### config.mk
export PLATFORM = ihp-sg13g2
export DESIGN_NAME = pipeline_exec_ctrl
export DESIGN_NICKNAME = d
export VERILOG_FILES = /design/src/rtl/pipeline_exec_ctrl.sv
export SDC_FILE = /design/constraint.sdc
export NUM_CORES = 1
export LEC_CHECK = 0
export BUFFER_PORTS_ARGS = -buffer_cell sg13g2_buf_2
export CAP_MARGIN = 20
export CORE_MARGIN = 30
export CORE_UTILIZATION = 50
export DETAILED_ROUTE_END_ITERATION = 8
export GPL_TIMING_DRIVEN = 0
export MAX_ROUTING_LAYER = Metal4
export PLACE_DENSITY = 0.74
export SYNTH_ARGS = -nofsm -noshare
export SYNTH_HDL_FRONTEND = slang
export SYNTH_SLANG_ARGS = --single-unit
export TNS_END_PERCENT = 5
### constraint.sdc
create_clock -name i_clk -period 1.4 [get_ports i_clk]
set_clock_uncertainty 0.05 [all_clocks]
set_input_delay 0.42 -clock i_clk [delete_from_list [all_inputs] [get_ports i_clk]]
set_output_delay 0.42 -clock i_clk [all_outputs]
set_load 0.02 [all_outputs]
### src/rtl/pipeline_exec_ctrl.sv
// Execution sequencer for the five-stage MIPS pipeline.
// Drives the shared stage enable from debug-unit commands (run, single-step,
// pause, clear) and drains the pipeline automatically after a HALT so the
// last write-back commits before the pipeline freezes. Also keeps the
// executed-cycle count reported to the host.
//
// state   | meaning
// --------+---------------------------------------------------------------
// S_IDLE  | frozen, waiting for a command
// S_RUN   | free-running, stage enable high every cycle
// S_STEP  | one enabled cycle, then back to idle
// S_DRAIN | HALT seen; DRAIN_CYCLES enabled cycles retire older instrs
// S_DONE  | program finished, only CLEAR leaves
module pipeline_exec_ctrl #(
    parameter int N_BITS       = 32,
    parameter int DRAIN_CYCLES = 4
) (
    input  logic              i_clk,
    input  logic              i_reset,
    input  logic              i_cmd_valid,
    input  logic [1:0]        i_cmd,
    output logic              o_cmd_ready,
    input  logic              i_halt_detect,
    output logic              o_valid,
    output logic              o_flush,
    output logic              o_busy,
    output logic              o_done,
    output logic [N_BITS-1:0] o_cycle_count
);

    localparam logic [1:0] CMD_RUN   = 2'd0;
    localparam logic [1:0] CMD_STEP  = 2'd1;
    localparam logic [1:0] CMD_PAUSE = 2'd2;
    localparam logic [1:0] CMD_CLEAR = 2'd3;

    localparam logic [3:0] DRAIN_LOAD = 4'(DRAIN_CYCLES - 1);

    typedef enum logic [2:0] {
        S_IDLE,
        S_RUN,
        S_STEP,
        S_DRAIN,
        S_DONE
    } state_t;

    state_t            state_q, state_d;
    logic [3:0]        drain_q, drain_d;
    logic              flush_q;
    logic              clear_d;
    logic              cmd_acc;
    logic              valid;
    logic [N_BITS-1:0] count_q;

    assign valid       = (state_q == S_RUN) || (state_q == S_STEP) || (state_q == S_DRAIN);
    assign o_cmd_ready = (state_q == S_IDLE) || (state_q == S_RUN) || (state_q == S_DONE);
    assign cmd_acc     = i_cmd_valid && o_cmd_ready;

    assign o_valid       = valid;
    assign o_busy        = valid;
    assign o_done        = (state_q == S_DONE);
    assign o_flush       = flush_q;
    assign o_cycle_count = count_q;

    // Next-state decode; HALT in RUN wins over a same-edge command, which is
    // still consumed and has no effect.
    always_comb begin
        state_d = state_q;
        drain_d = drain_q;
        clear_d = 1'b0;
        case (state_q)
            S_IDLE: begin
                if (cmd_acc) begin
                    case (i_cmd)
                        CMD_RUN:   state_d = S_RUN;
                        CMD_STEP:  state_d = S_STEP;
                        CMD_CLEAR: clear_d = 1'b1;
                        default:   state_d = S_IDLE;
                    endcase
                end
            end
            S_RUN: begin
                if (i_halt_detect) begin
                    state_d = S_DRAIN;
                    drain_d = DRAIN_LOAD;
                end else if (cmd_acc && (i_cmd == CMD_PAUSE)) begin
                    state_d = S_IDLE;
                end else if (cmd_acc && (i_cmd == CMD_CLEAR)) begin
                    state_d = S_IDLE;
                    clear_d = 1'b1;
                end
            end
            S_STEP: begin
                if (i_halt_detect) begin
                    state_d = S_DRAIN;
                    drain_d = DRAIN_LOAD;
                end else begin
                    state_d = S_IDLE;
                end
            end
            S_DRAIN: begin
                if (drain_q == 4'd0) begin
                    state_d = S_DONE;
                end else begin
                    drain_d = drain_q - 4'd1;
                end
            end
            S_DONE: begin
                if (cmd_acc && (i_cmd == CMD_CLEAR)) begin
                    state_d = S_IDLE;
                    clear_d = 1'b1;
                end
            end
            default: state_d = S_IDLE;
        endcase
    end

    // State, drain down-counter and flush pulse registers.
    always_ff @(posedge i_clk) begin
        if (i_reset) begin
            state_q <= S_IDLE;
            drain_q <= 4'd0;
            flush_q <= 1'b0;
        end else begin
            state_q <= state_d;
            drain_q <= drain_d;
            flush_q <= clear_d;
        end
    end

    // Executed-cycle counter: saturating, CLEAR beats the increment.
    always_ff @(posedge i_clk) begin
        if (i_reset || clear_d) begin
            count_q <= '0;
        end else if (valid && (count_q != {N_BITS{1'b1}})) begin
            count_q <= count_q + N_BITS'(1);
        end
    end

endmodule

# Yosys cells after proc, flatten, opt, wreduce, memory -nomap -nowiden
# Index checks and enable logic that the tools add are counted.
# op_classes
n_addsub	2
n_eq_ne	13
mux	17
reduce_logical	16
# op_table
operator	n
adder 32 x 1 -> 32 bit, second input constant	1
inequality test 32 bit, second input constant	1
2-to-1 mux 3 bit	5
one-hot mux 3 bit (5 select lines)	1
one-hot mux 3 bit (3 select lines)	1
2-to-1 mux 4 bit	2
one-hot mux 4 bit (2 select lines)	1
== test 3 x 2 -> 1 bit, second input constant	2
inequality test 2 bit, second input constant	3
AND reduction 3 bit	2
logical OR 1 bit	5
2-to-1 mux 1 bit	5
== test 2 bit, second input constant	2
logical AND 1 bit	4
logical NOT 4 bit	1
inequality test 2 x 1 -> 1 bit, second input constant	2
subtractor 4 x 1 -> 4 bit, second input constant	1
== test 3 x 1 -> 1 bit, second input constant	1
== test 3 bit, second input constant	1
logical NOT 3 bit	1
one-hot mux 1 bit (3 select lines)	1
== test 2 x 1 -> 1 bit, second input constant	1
logical NOT 2 bit	1
2-to-1 mux 2 bit	1
other kinds (2)	2
# word_totals
register_bits	40
input_bits	6
out_inout_bits	37

# Depth between registers and ports, before layout
# Gate-level depths: netlist of the first run.
# depth
ltp_word	10
ltp_mapped	7

# Least setup slack after synthesis of the first run
# Ideal clock, no wire load.
# synth_timing
kind	register -> register
startpoint	register count_q[5] (netlist: o_cycle_count[5])
endpoint	register count_q[11] (netlist: o_cycle_count[11])
t_arrival_ns	1.199
required_time_ns	1.228
slack_ns	0.029
stages_incl_launch_ff	8
synth_period_minus_slack_ns	1.371
path_cell_list	dfrbpq_1 and4_1 and2_1 buf_1 nand3_1 buf_1 nor4_1 mux2_1
# synth_between
elab_chain_cells	2
elab_cells_between_ends	3
classes_between	1 x add/sub; 1 x eq/ne; 1 x reduce/logical
# synth_lines
item	line_no	rtl
start, declared	52	logic [N_BITS-1:0] count_q;
start signal, assigned	135	count_q <= count_q + N_BITS'(1);
branches (longest 2 deep; another with adder 32 x 1 -> 32 bit)	--	
# Several ways; the timed one is not identified.
# A chain may end at the register's enable or synchronous reset.

# Worst setup path in the final report of the first run
# layout_timing
startpoint	register count_q[30] (netlist: o_cycle_count[30])
endpoint	register count_q[6] (netlist: o_cycle_count[6])
# layout_between
elab_chain_cells	2
# layout_lines
item	line_no	rtl
inequality test 32 bit	134	end else if (valid && (count_q != {N_BITS{1'b1}})) begin
logical AND 1 bit	134	
# No other way between the ends.

==> results.md, run 1 <==
- Status: complete, no violations
- Share of post-route cells with drive strength above 1: 23.6%
- Register area: 1980 sq um
- GR Overflow Total: 0
- Cell taking the most area after synthesis: dfrbpq_1
- Multi-input logic area: approximately 2000 sq um
- Ys Warns: 1
- Final setup TNS: 0 ns
- Clk root buf: buf_4
- Netlist Area Pre-Place: 4090 sq um
- Slowest-stage cell, CP: dfrbpq_1
- Routability congestion estimate: between 0.5 and 0.6
- Overall routed net length: slightly above 8 mm
- H-Tree Depth: 3
- Area share of the largest cell type after synthesis: between 40 and 50%
- Fin nets: about 370
- Kind of cell adding the most delay to the critical path: simple AND/OR/NAND/NOR gates
- Max_cap viols: 0
- Class of the most critical setup path: flip-flop to flip-flop
- Final hold vios: 0
- Largest cells by area after synthesis: dfrbpq_1 (48%), a21oi_1 (6.9%), o21ai_1 (5.1%)
- # diodes: 0
- Max-fanout violation count: 0
- Worst VDD drop: between 4 and 5 mV
- Slew Limit Headroom: about nine tenths
- DR iter-0 viols: between 100 and 150
- Seq/Total Area, Yosys: between 40% and 50%
- Worst-path cell chain: and4_1 > nand4_1 > buf_2 > nor3_2 > buf_8 > nor3_1 > mux2_1
- Crit end category: flip-flop
- Pwr dens: roughly 420 nW/um^2
- Clock Path Buffers: 2
- First-pass GRT wire length: between 10 and 15 mm
- Synth Instances: 261
- Core area: around 7800 sq um
- Final setup vio count: 0
- Total Routing Usage GR: under 10%
- Primary FF master, synth: dfrbpq_1
- Layout area overhead: 24.8%
- Static Leak: between 150 and 200 nW
- Rows: 23
- Crit path DAT: approximately 1.4 ns
- Die area: approximately 23000 sq um
- Cts hold-fix bufs: 0
- Tap Count: 0
- Yosys reg bits: 40
- Post-DP HPWL: around 6.4 mm
- Filler cell count: a little under 400
- Vias in the first global route: 2085
- Starting Density: a little over half
- DR vias: around 2.1k
- Initial DRT Pass Iterations: 4
- Reg clk slew, reported paths: 0.04 ns
- Clock sinks: 40
- Clock latency at the later pin of the worst-skew pair: 0.22 ns
- Type of origin of the critical path: flip-flop
- Tightest hold margin: ~0.25 ns
- Ports: 43
- Final critical-path share of the clock period: a little over nine tenths
- RSZ-0062 raised after global routing: yes
- Detail-routed net length per standard cell: roughly 23 um
- Drc violations: 0
- Req. time, crit path: 1.46 ns
- Max Slew Vio Count: 0
- Initial antenna violation count: 0
- Max FO, Critical Path: 8
- Fin crit period: 1.36 ns
- Pin count of the biggest net entering global routing: 9
- Routed Antenna Nets: 0
- Num CTS Buffers: 9
- Worst slew pin tran: between 0.2 and 0.3 ns
- Die width: between 150 and 200 um
- Vias per cell: 5.69
- Avg Cell Area, Syn: 15.7 sq um
- Fmax: about 730 MHz
- Worst Hold Class: flip-flop to flip-flop
- # port buffers: 41
- Critical path buffers and inverters: 2
- Post-synth cell types: 29
- Critical path's largest stage delay: between 0.2 and 0.25 ns
- Die Height: about 150 um
- CTS tree: built
cell usage in the layout, fill, tap and decap left out, types with 2 or more instances in the layout:
master,n
and4_1,6
nand4_1,10
and2_1,14
buf_1,10
nor2_1,25
mux2_1,9
o21ai_1,23
or3_1,14
buf_4,15
inv_1,14
nor2b_1,2
and3_1,3
dfrbpq_2,11
or2_1,5
nand3b_1,3
and4_2,2
nor3_1,14
buf_2,48
dfrbpq_1,29
nand2b_1,2
nand3_1,8
xnor2_1,2
nor3_2,2
nor4_2,3
nor2_2,3
tiehi,40
nand2_1,12
a21oi_1,31
metrics by stage:
stage / std cells / total power, W / area, sq um / worst slack (ns) / utilization (%)
global placement: 341 / 0.00168 / 4740 / -0.246 / 60.8
CTS: 360 / 0.00216 / 4990 / -0.0291 / 63.9
global route: 364 / 0.00222 / 5100 / -0.0284 / 65.4
floorplan: 300 / 0.00165 / 4370 / 0.0292 / -
finish: 364 / 0.00215 / 5100 / 0.0360 / 65.4
detailed placement: 348 / 0.00169 / 4790 / -0.362 / 61.4
registers in the layout, indices dropped and copies added, names as in the netlist:
register	cells
drain_q	4
o_cycle_count	32
o_flush	1
state_q	3
cell families (layout without fill, tap and decap cells):
kind of cell / after synthesis / in the layout / synth area share (%)
multiplexers: 9 / 9 / 3.99
AND/OR/NAND/NOR: 129 / 129 / 30.9
other: 1 / 40 / 0.178
flip-flops: 40 / 40 / 47.9
AO/OA/AOI/OAI: 56 / 56 / 12.6
XOR/XNOR: 2 / 2 / 0.710
buffers and inverters: 24 / 88 / 3.68
what timing repair did:
item | in CTS | in global routing
setup buffers | 3 | 4
pin swaps | 5 | 5
setup endpoints to repair | 30 | 27
resized for setup | 16 | 17
synth_stat cells (5+ instances only):
cell and number:
buf_1 9, nor3_1 15, mux2_1 9, o21ai_1 23, inv_1 14, dfrbpq_1 40
nand3_1 8, or3_1 14, nand2_1 12, or2_1 5, and4_1 8, a21oi_1 31
nand4_1 10, and2_1 14, nor2_1 26
final timing paths:
path | start | end | slack [ns] | depth (start not counted)
setup / recovery | o_cycle_count[30] | o_cycle_count[6] | 0.04 | 7
hold / removal | drain_q[3] | drain_q[3] | 0.25 | 2
setup reg to reg | o_cycle_count[30] | o_cycle_count[6] | 0.04 | 7
hold reg to reg | drain_q[3] | drain_q[3] | 0.25 | 2
where the power goes:
group	internal [W]	switching [W]
clock network	0.000235	0.000241
registers	0.00156	0.00000855
logic	0.0000381	0.0000705
total	0.00183	0.000320
layer usage:
layer   global-route usage [%]  wire length, um
Metal2                    13.1             4620
Metal3                    7.35             3390
Metal4                  0.0818              208
Metal5                       -                0
worst register-to-register path: cells and delay by family, from the launching register on:
family / cells / stage delay (ns)
buffers and inverters: 2 / 0.27
DFF: 1 / 0.22
muxes: 1 / 0.13
and+or+nand+nor: 4 / 0.59
area by class of cell:
class / count / area share [%]
plain buffers: 10 / 1.74
clock buffers: 9 / 2.56
inverters: 14 / 1.49
multi-input cells: 196 / 39.3
flip-flops and latches: 40 / 38.8
tie cells: 40 / 5.69
repair buffers: 55 / 10.4
Power figures use the tool's default switching activity.
==> run 2, diff against run 1 <==
--- a/config.mk
+++ b/config.mk
@@ -13,6 +13,7 @@
 export GPL_TIMING_DRIVEN = 0
 export MAX_ROUTING_LAYER = Metal4
 export PLACE_DENSITY = 0.74
+export RECOVER_POWER = 100
 export SYNTH_ARGS = -nofsm -noshare
 export SYNTH_HDL_FRONTEND = slang
 export SYNTH_SLANG_ARGS = --single-unit
==> results.md, run 2 (synthesis results as in run 1) <==
- Status: complete, no violations
- Overall routed net length: 8.21 mm (about the same)
- Worst VDD drop: 4.38 mV (about the same)
- Vias in the first global route: 2085 (unchanged)
- Die area: 22600 sq um (unchanged)
- Clk root buf: buf_4
- GR Overflow Total: 0 (unchanged)
- Core area: 7800 sq um (unchanged)
- DR iter-0 viols: 125 (-1.6%)
- Drc violations: 0 (unchanged)
- First-pass GRT wire length: 12.6 mm (unchanged)
- Total Routing Usage GR: 6.87% (unchanged)
- Crit path DAT: 1.42 ns (about the same)
- Die Height: 150 um (unchanged)
- Clock Path Buffers: 2 (unchanged)
- Ports: 43 (unchanged)
- Vias per cell: 5.69 (about the same)
- Initial antenna violation count: 0 (unchanged)
- Final setup margin: 0.0390 ns (+0.00300 ns)
- Tightest hold margin: 0.253 ns (-0.000319 ns)
- Detail-routed net length per standard cell: 22.6 um (about the same)
- Req. time, crit path: 1.46 ns (about the same)
- Filler cell count: 408 (+2.8%)
- Dpl ws: -0.362 ns (unchanged)
- DR vias: 2070 (-0.048%)
- RSZ-0062 raised after global routing: yes
- Final setup TNS: 0 ns (unchanged)
- Die width: 150 um (unchanged)
- Routability congestion estimate: 0.598 (unchanged)
- Clock sinks: 40 (unchanged)
- Commonest non-fill, non-tap cells in the layout: tiehi (40), a21oi_1 (31), buf_2 (30)
- Fmax: 735 MHz (+0.22%)
- Final critical-path share of the clock period: 97.2% (-0.21 points)
- Worst slew pin tran: 0.266 ns (-0.00599 ns)
- Starting Density: 52.4% (unchanged)
- Crit end category: flip-flop
- # port buffers: 41 (unchanged)
- Slew Limit Headroom: 89.4% (+0.24 points)
- Class of the most critical setup path: flip-flop to flip-flop
- Max_cap viols: 0 (unchanged)
- Num CTS Buffers: 9 (unchanged)
- Static Leak: 194 nW (-0.41%)
- Clock latency at the later pin of the worst-skew pair: 0.22 ns (about the same)
- Reg clk slew, reported paths: 0.04 ns (about the same)
- Final hold vios: 0 (unchanged)
- Post-DP HPWL: 6.35 mm (unchanged)
- Slowest-stage cell, CP: dfrbpq_1
- Worst Hold Class: flip-flop to flip-flop
- Max FO, Critical Path: 8 (unchanged)
- H-Tree Depth: 3 (unchanged)
- Utilization after layout: 65.0% (-0.42 points)
- DP Area: 4790 sq um (unchanged)
- Rows: 23 (unchanged)
- Tap Count: 0 (unchanged)
- Worst-path cell chain: and4_1 > nand4_1 > buf_2 > nor3_2 > buf_8 > nor3_1 > mux2_1
- Most common cell after layout, fill and taps aside: tiehi
- Number of flip-flops in the largest register: 32 (unchanged)
- Type of origin of the critical path: flip-flop
- Fin nets: 372 (unchanged)
- Critical path's largest stage delay: 0.24 ns (+0.02 ns)
- CTS tree: built
- # diodes: 0 (unchanged)
- Max-fanout violation count: 0 (unchanged)
- Pwr dens: 425 nW/um^2 (+0.64%)
- Share of post-route cells with drive strength above 1: 18.7% (-4.9 points)
- Layout area overhead: 24.0%
- Max Slew Vio Count: 0 (unchanged)
- Fin crit period: 1.36 ns (-0.00300 ns)
- Initial DRT Pass Iterations: 4 (unchanged)
- Post-route cell area: 5070 sq um (-0.64%)
- Pin count of the biggest net entering global routing: 9 (unchanged)
- Routed Antenna Nets: 0 (unchanged)
- Final setup vio count: 0 (unchanged)
[run 2: cell types whose count changed in the layout (fill, tap and decap cells not counted)]
cell   before  now
buf_1      10   28
buf_2      48   30
[run 2: power by group]
group	switching, W	internal, W	total (W)
combinational	0.0000701	0.0000373	0.000107
sequential	0.00000874	0.00156	0.00157
clock	0.000242	0.000235	0.000477
[run 2: final cells by class]
| type | count | area, sq um | share of cell area [%] |
|---|---|---|---|
| buffer | 10 | 88.9 | 1.75 |
| inverter | 14 | 76.2 | 1.50 |
| multi-input combinational | 196 | 2010 | 39.6 |
| tie | 40 | 290 | 5.73 |
| clock buffer | 9 | 131 | 2.58 |
| timing repair buffer | 55 | 497 | 9.81 |
| sequential | 40 | 1980 | 39.0 |
[run 2: routing by layer]
layer | wire length [um] | track usage [%] | up-vias
Metal5 | 0 | - | -
Metal4 | 189 | 0.0818 | 0
Metal3 | 3420 | 7.35 | 30
Metal2 | 4600 | 13.1 | 916
Metal1 | - | - | 1124
[run 2: worst paths after layout]
kind                         start               end  slack (ns)  depth (start not counted)
hold reg to reg         drain_q[3]        drain_q[3]        0.25                          2
setup reg to reg  o_cycle_count[9]  o_cycle_count[6]        0.04                          7
hold / removal          drain_q[3]        drain_q[3]        0.25                          2
setup / recovery  o_cycle_count[9]  o_cycle_count[6]        0.04                          7
[run 2: metrics by stage]
| stage | power, W | cells |
|---|---|---|
| detailed placement | 0.00169 | 348 |
| global placement | 0.00168 | 341 |
| floorplan | 0.00165 | 300 |
| finish | 0.00215 | 364 |
| global route | 0.00221 | 364 |
| CTS | 0.00216 | 360 |
[run 2: worst max-delay path: cells and delay by family (launching register included)]
kind	cells	cell delay, ns
buf+inv	2	0.26
flops	1	0.24
mux	1	0.13
simple gates	4	0.57
[run 2: repair_timing]
item	CTS	global route
hold buffers	0	0
gates resized for setup	16	17
setup endpoints to repair	30	27
pin swaps	5	5
setup buffers	3	4
==> run 3, diff against run 2 <==
--- a/config.mk
+++ b/config.mk
@@ -5,6 +5,7 @@
 export SDC_FILE = /design/constraint.sdc
 export NUM_CORES = 1
 export LEC_CHECK = 0
+export ABC_AREA = 1
 export BUFFER_PORTS_ARGS = -buffer_cell sg13g2_buf_2
 export CAP_MARGIN = 20
 export CORE_MARGIN = 30
@@ -12,7 +13,7 @@
 export DETAILED_ROUTE_END_ITERATION = 8
 export GPL_TIMING_DRIVEN = 0
 export MAX_ROUTING_LAYER = Metal4
-export PLACE_DENSITY = 0.74
+export PLACE_DENSITY = 0.73
 export RECOVER_POWER = 100
 export SYNTH_ARGS = -nofsm -noshare
 export SYNTH_HDL_FRONTEND = slang
==> results.md, run 3 <==
- Detail-routed net length per standard cell: 20.8 um (-8.0%)
- Yosys reg bits: 40 (unchanged)
- Critical path's largest stage delay: 0.20 ns (-0.04 ns)
- DR iter-0 viols: 198 (+58%)
- Vias per cell: 5.36 (-5.8%)
- Class of the most critical setup path: flip-flop to flip-flop
- First-pass GRT wire length: 15.5 mm (+23%)
- Routability congestion estimate: 0.625 (+4.4%)
- Status: complete, but fails checks
- Fin nets: 468 (+26%)
- Starting Density: 52.0% (-0.43 points)
- Area share of the largest cell type after synthesis: 44.6% (-3.3 points)
- Crit path DAT: 2.09 ns (+0.67 ns)
- Comb power frac: 9.3% (+4.3 points)
- Layout area overhead: 36.7%
- Max-fanout violation count: 0 (unchanged)
- Total Routing Usage GR: 7.89% (+1.0 points)
- Most common cell after layout, fill and taps aside: buf_1
- Static Leak: 185 nW (-4.7%)
- Tap Count: 0 (unchanged)
- Fmax: 491 MHz (-33%)
- Cts hold-fix bufs: 0 (unchanged)
- Share of post-route cells with drive strength above 1: 22.1% (+3.4 points)
- Rows: 24 (+4.3%)
- Final critical-path share of the clock period: 146% (+48 points)
- Ports: 43 (unchanged)
- Final setup TNS: -18.72 ns (-18.72 ns)
- Worst-path cell chain: nand2_2 > nor2_2 > buf_1 > nand4_1 > buf_4 > nor3_2 > nand3_1 > nor3_2 > nand3_1 > nor3_2 > nand3_1 > buf_2 > nand2_2 > buf_8 > buf_16 > buf_16 > buf_16 > nand2_2 > a21oi_2
- Crit end category: flip-flop
- Pin count of the biggest net entering global routing: 9 (unchanged)
- Max Slew Vio Count: 0 (unchanged)
- Die area: 23600 sq um (+4.4%)
- H-Tree Depth: 3 (unchanged)
- # diodes: 0 (unchanged)
- Clock Path Buffers: 2 (unchanged)
- Max FO, Critical Path: 8 (unchanged)
- Num CTS Buffers: 9 (unchanged)
- Avg Cell Area, Syn: 14.2 sq um (-9.3%)
- Filler cell count: 422 (+3.4%)
- Multi-input logic area: 2200 sq um (+9.7%)
- Pwr dens: 391 nW/um^2 (-7.9%)
- Post-DP HPWL: 6.70 mm (+5.4%)
- Vias in the first global route: 2434 (+17%)
- Initial DRT Pass Iterations: 4 (unchanged)
- Final setup margin: -0.639 ns (-0.678 ns)
- Type of origin of the critical path: flip-flop
- Register area: 1980 sq um (about the same)
- Slew Limit Headroom: 90.4% (+1.0 points)
- Clock sinks: 40 (unchanged)
- Reg clk slew, reported paths: 0.05 ns (about the same)
- Overall routed net length: 9.69 mm (+18%)
- Ys Warns: 1 (unchanged)
- Tot Pwr: 0.00235 W (+9.0%)
- # port buffers: 41 (unchanged)
- Core area: 8450 sq um (+8.3%)
- Worst VDD drop: 5.06 mV (+16%)
- Post-synth cell types: 27 (-6.9%)
- Post-route cell area: 6000 sq um (+18%)
- Die Height: 154 um (+2.2%)
- Synth Instances: 309 (+18%)
- Utilization after layout: 71.0% (+6.0 points)
- Netlist Area Pre-Place: 4390 sq um (+7.4%)
- Final setup vio count: 34 (+34)
- Largest cells by area after synthesis: dfrbpq_1 (45%), nand3_1 (8.1%), nand2_1 (7.4%)
- Clk root buf: buf_4
- Fin crit period: 2.04 ns (+0.678 ns)
- Req. time, crit path: 1.45 ns (about the same)
- Most common cell in the netlist: nand2_1
- Tightest hold margin: 0.226 ns (-0.0272 ns)
- Routed Antenna Nets: 0 (unchanged)
- Switching part of the total: 17.1% (+2.2 points)
- Max_cap viols: 0 (unchanged)
- Commonest cells post-synth: nand2_1 (45), dfrbpq_1 (40), nand3_1 (39)
- Total internal power: 0.00194 W (+6.1%)
- Worst Hold Class: flip-flop to flip-flop
- Drc violations: 0 (unchanged)
- Initial antenna violation count: 0 (unchanged)
- Sequential share of power: 66.6% (-6.2 points)
- Slowest-stage cell, CP: dfrbpq_2
- CTS tree: built
- DP Area: 5150 sq um (+7.5%)
- Final hold vios: 0 (unchanged)
- Number of flip-flops in the largest register: 32 (unchanged)
- Clock latency at the later pin of the worst-skew pair: 0.23 ns (about the same)
- Commonest non-fill, non-tap cells in the layout: buf_1 (71), nand2_1 (43), tiehi (40)
- Cell taking the most area after synthesis: dfrbpq_1
- Seq/Total Area, Yosys: 44.6% (-3.3 points)
- Worst slew pin tran: 0.241 ns (-0.0257 ns)
- RSZ-0062 raised after global routing: yes
- Failing checks: setup timing
- Primary FF master, synth: dfrbpq_1
- GR Overflow Total: 0 (unchanged)
- Net switching power figure: 0.000402 W (+25%)
- Clock power frac: 24.1% (+1.9 points)
- DR vias: 2502 (+21%)
- Die width: 154 um (+2.2%)
-- run 3: changes by cell type after synthesis, moves of 5 or more --
cell     delta
nand2_2    +11
nor2_1      +6
nor3_1      -5
mux2_1      -9
xnor2_1    +11
or2_1       -5
and2_1     -13
and4_1      -8
nand3_1    +31
or3_1      -14
xor2_1      +9
o21ai_1    -18
inv_1      +13
nand2_1    +33
-- run 3: repair_timing --
action | CTS | global route
pin swaps | 13 | 8
gates cloned | 0 | 0
setup buffers | 48 | 6
setup endpoints to repair | 35 | 35
endpoints found under the hold margin | 0 | 0
gates resized for setup | 45 | 14
-- run 3: power groups by stage --
stage / sequential [W] / combinational, W / clock [W]
floorplan: 0.00158 / 0.000102 / 0
global placement: 0.00158 / 0.000143 / 0
detailed placement: 0.00158 / 0.000156 / 0
CTS: 0.00156 / 0.000209 / 0.000583
global route: 0.00156 / 0.000235 / 0.000625
finish: 0.00156 / 0.000217 / 0.000565
-- run 3: worst max-delay path, delay by kind of cell (launching register included) --
kind / cells / cell delay (ns)
flops: 1 / 0.20
simple gates: 11 / 1.01
compound gates: 1 / 0.06
buf+inv: 7 / 0.59
-- run 3: final timing paths --
check | startpoint | to | slack (ns) | cells past startpoint
worst max register to register | o_cycle_count[1] | o_cycle_count[9] | -0.64 | 19
worst max-delay path | o_cycle_count[1] | o_cycle_count[9] | -0.64 | 19
worst min register to register | drain_q[3] | drain_q[3] | 0.23 | 2
worst min-delay path | drain_q[3] | drain_q[3] | 0.23 | 2
-- run 3: cells by family (layout without fill, tap and decap cells) --
| family | Yosys count | after routing | synth area share, % |
|---|---|---|---|
| AND/OR/NAND/NOR | 164 | 164 | 32.4 |
| AO/OA/AOI/OAI | 42 | 42 | 8.89 |
| flip-flops | 40 | 40 | 44.6 |
| buffers and inverters | 40 | 159 | 6.61 |
| XOR/XNOR | 22 | 22 | 7.28 |
| other | 1 | 40 | 0.165 |
-- run 3: routing by layer --
layer,routed length (um),vias to the layer above,GRT usage (%)
Metal4,328,0,0
Metal5,0,-,-
Metal1,-,1329,-
Metal2,5240,1099,15.4
Metal3,4120,74,8.18
-- run 3: stage by stage --
step                      worst slack (ns)  instances
after floorplan                     -0.387        348
after global placement              -0.647        389
after detailed placement             -1.13        403
after CTS                           -0.545        465
after global routing                -0.765        467
final                               -0.639        467
-- run 3: cell type report --
type                            instances  share of cell area (%)
Inverter                               27                    2.45
Clock buffer                           16                    3.02
Sequential cell                        40                    33.0
Multi-Input combinational cell        228                    36.7
Tie cell                               40                    4.84
Buffer                                 13                    3.06
Timing Repair Buffer                  103                    16.9
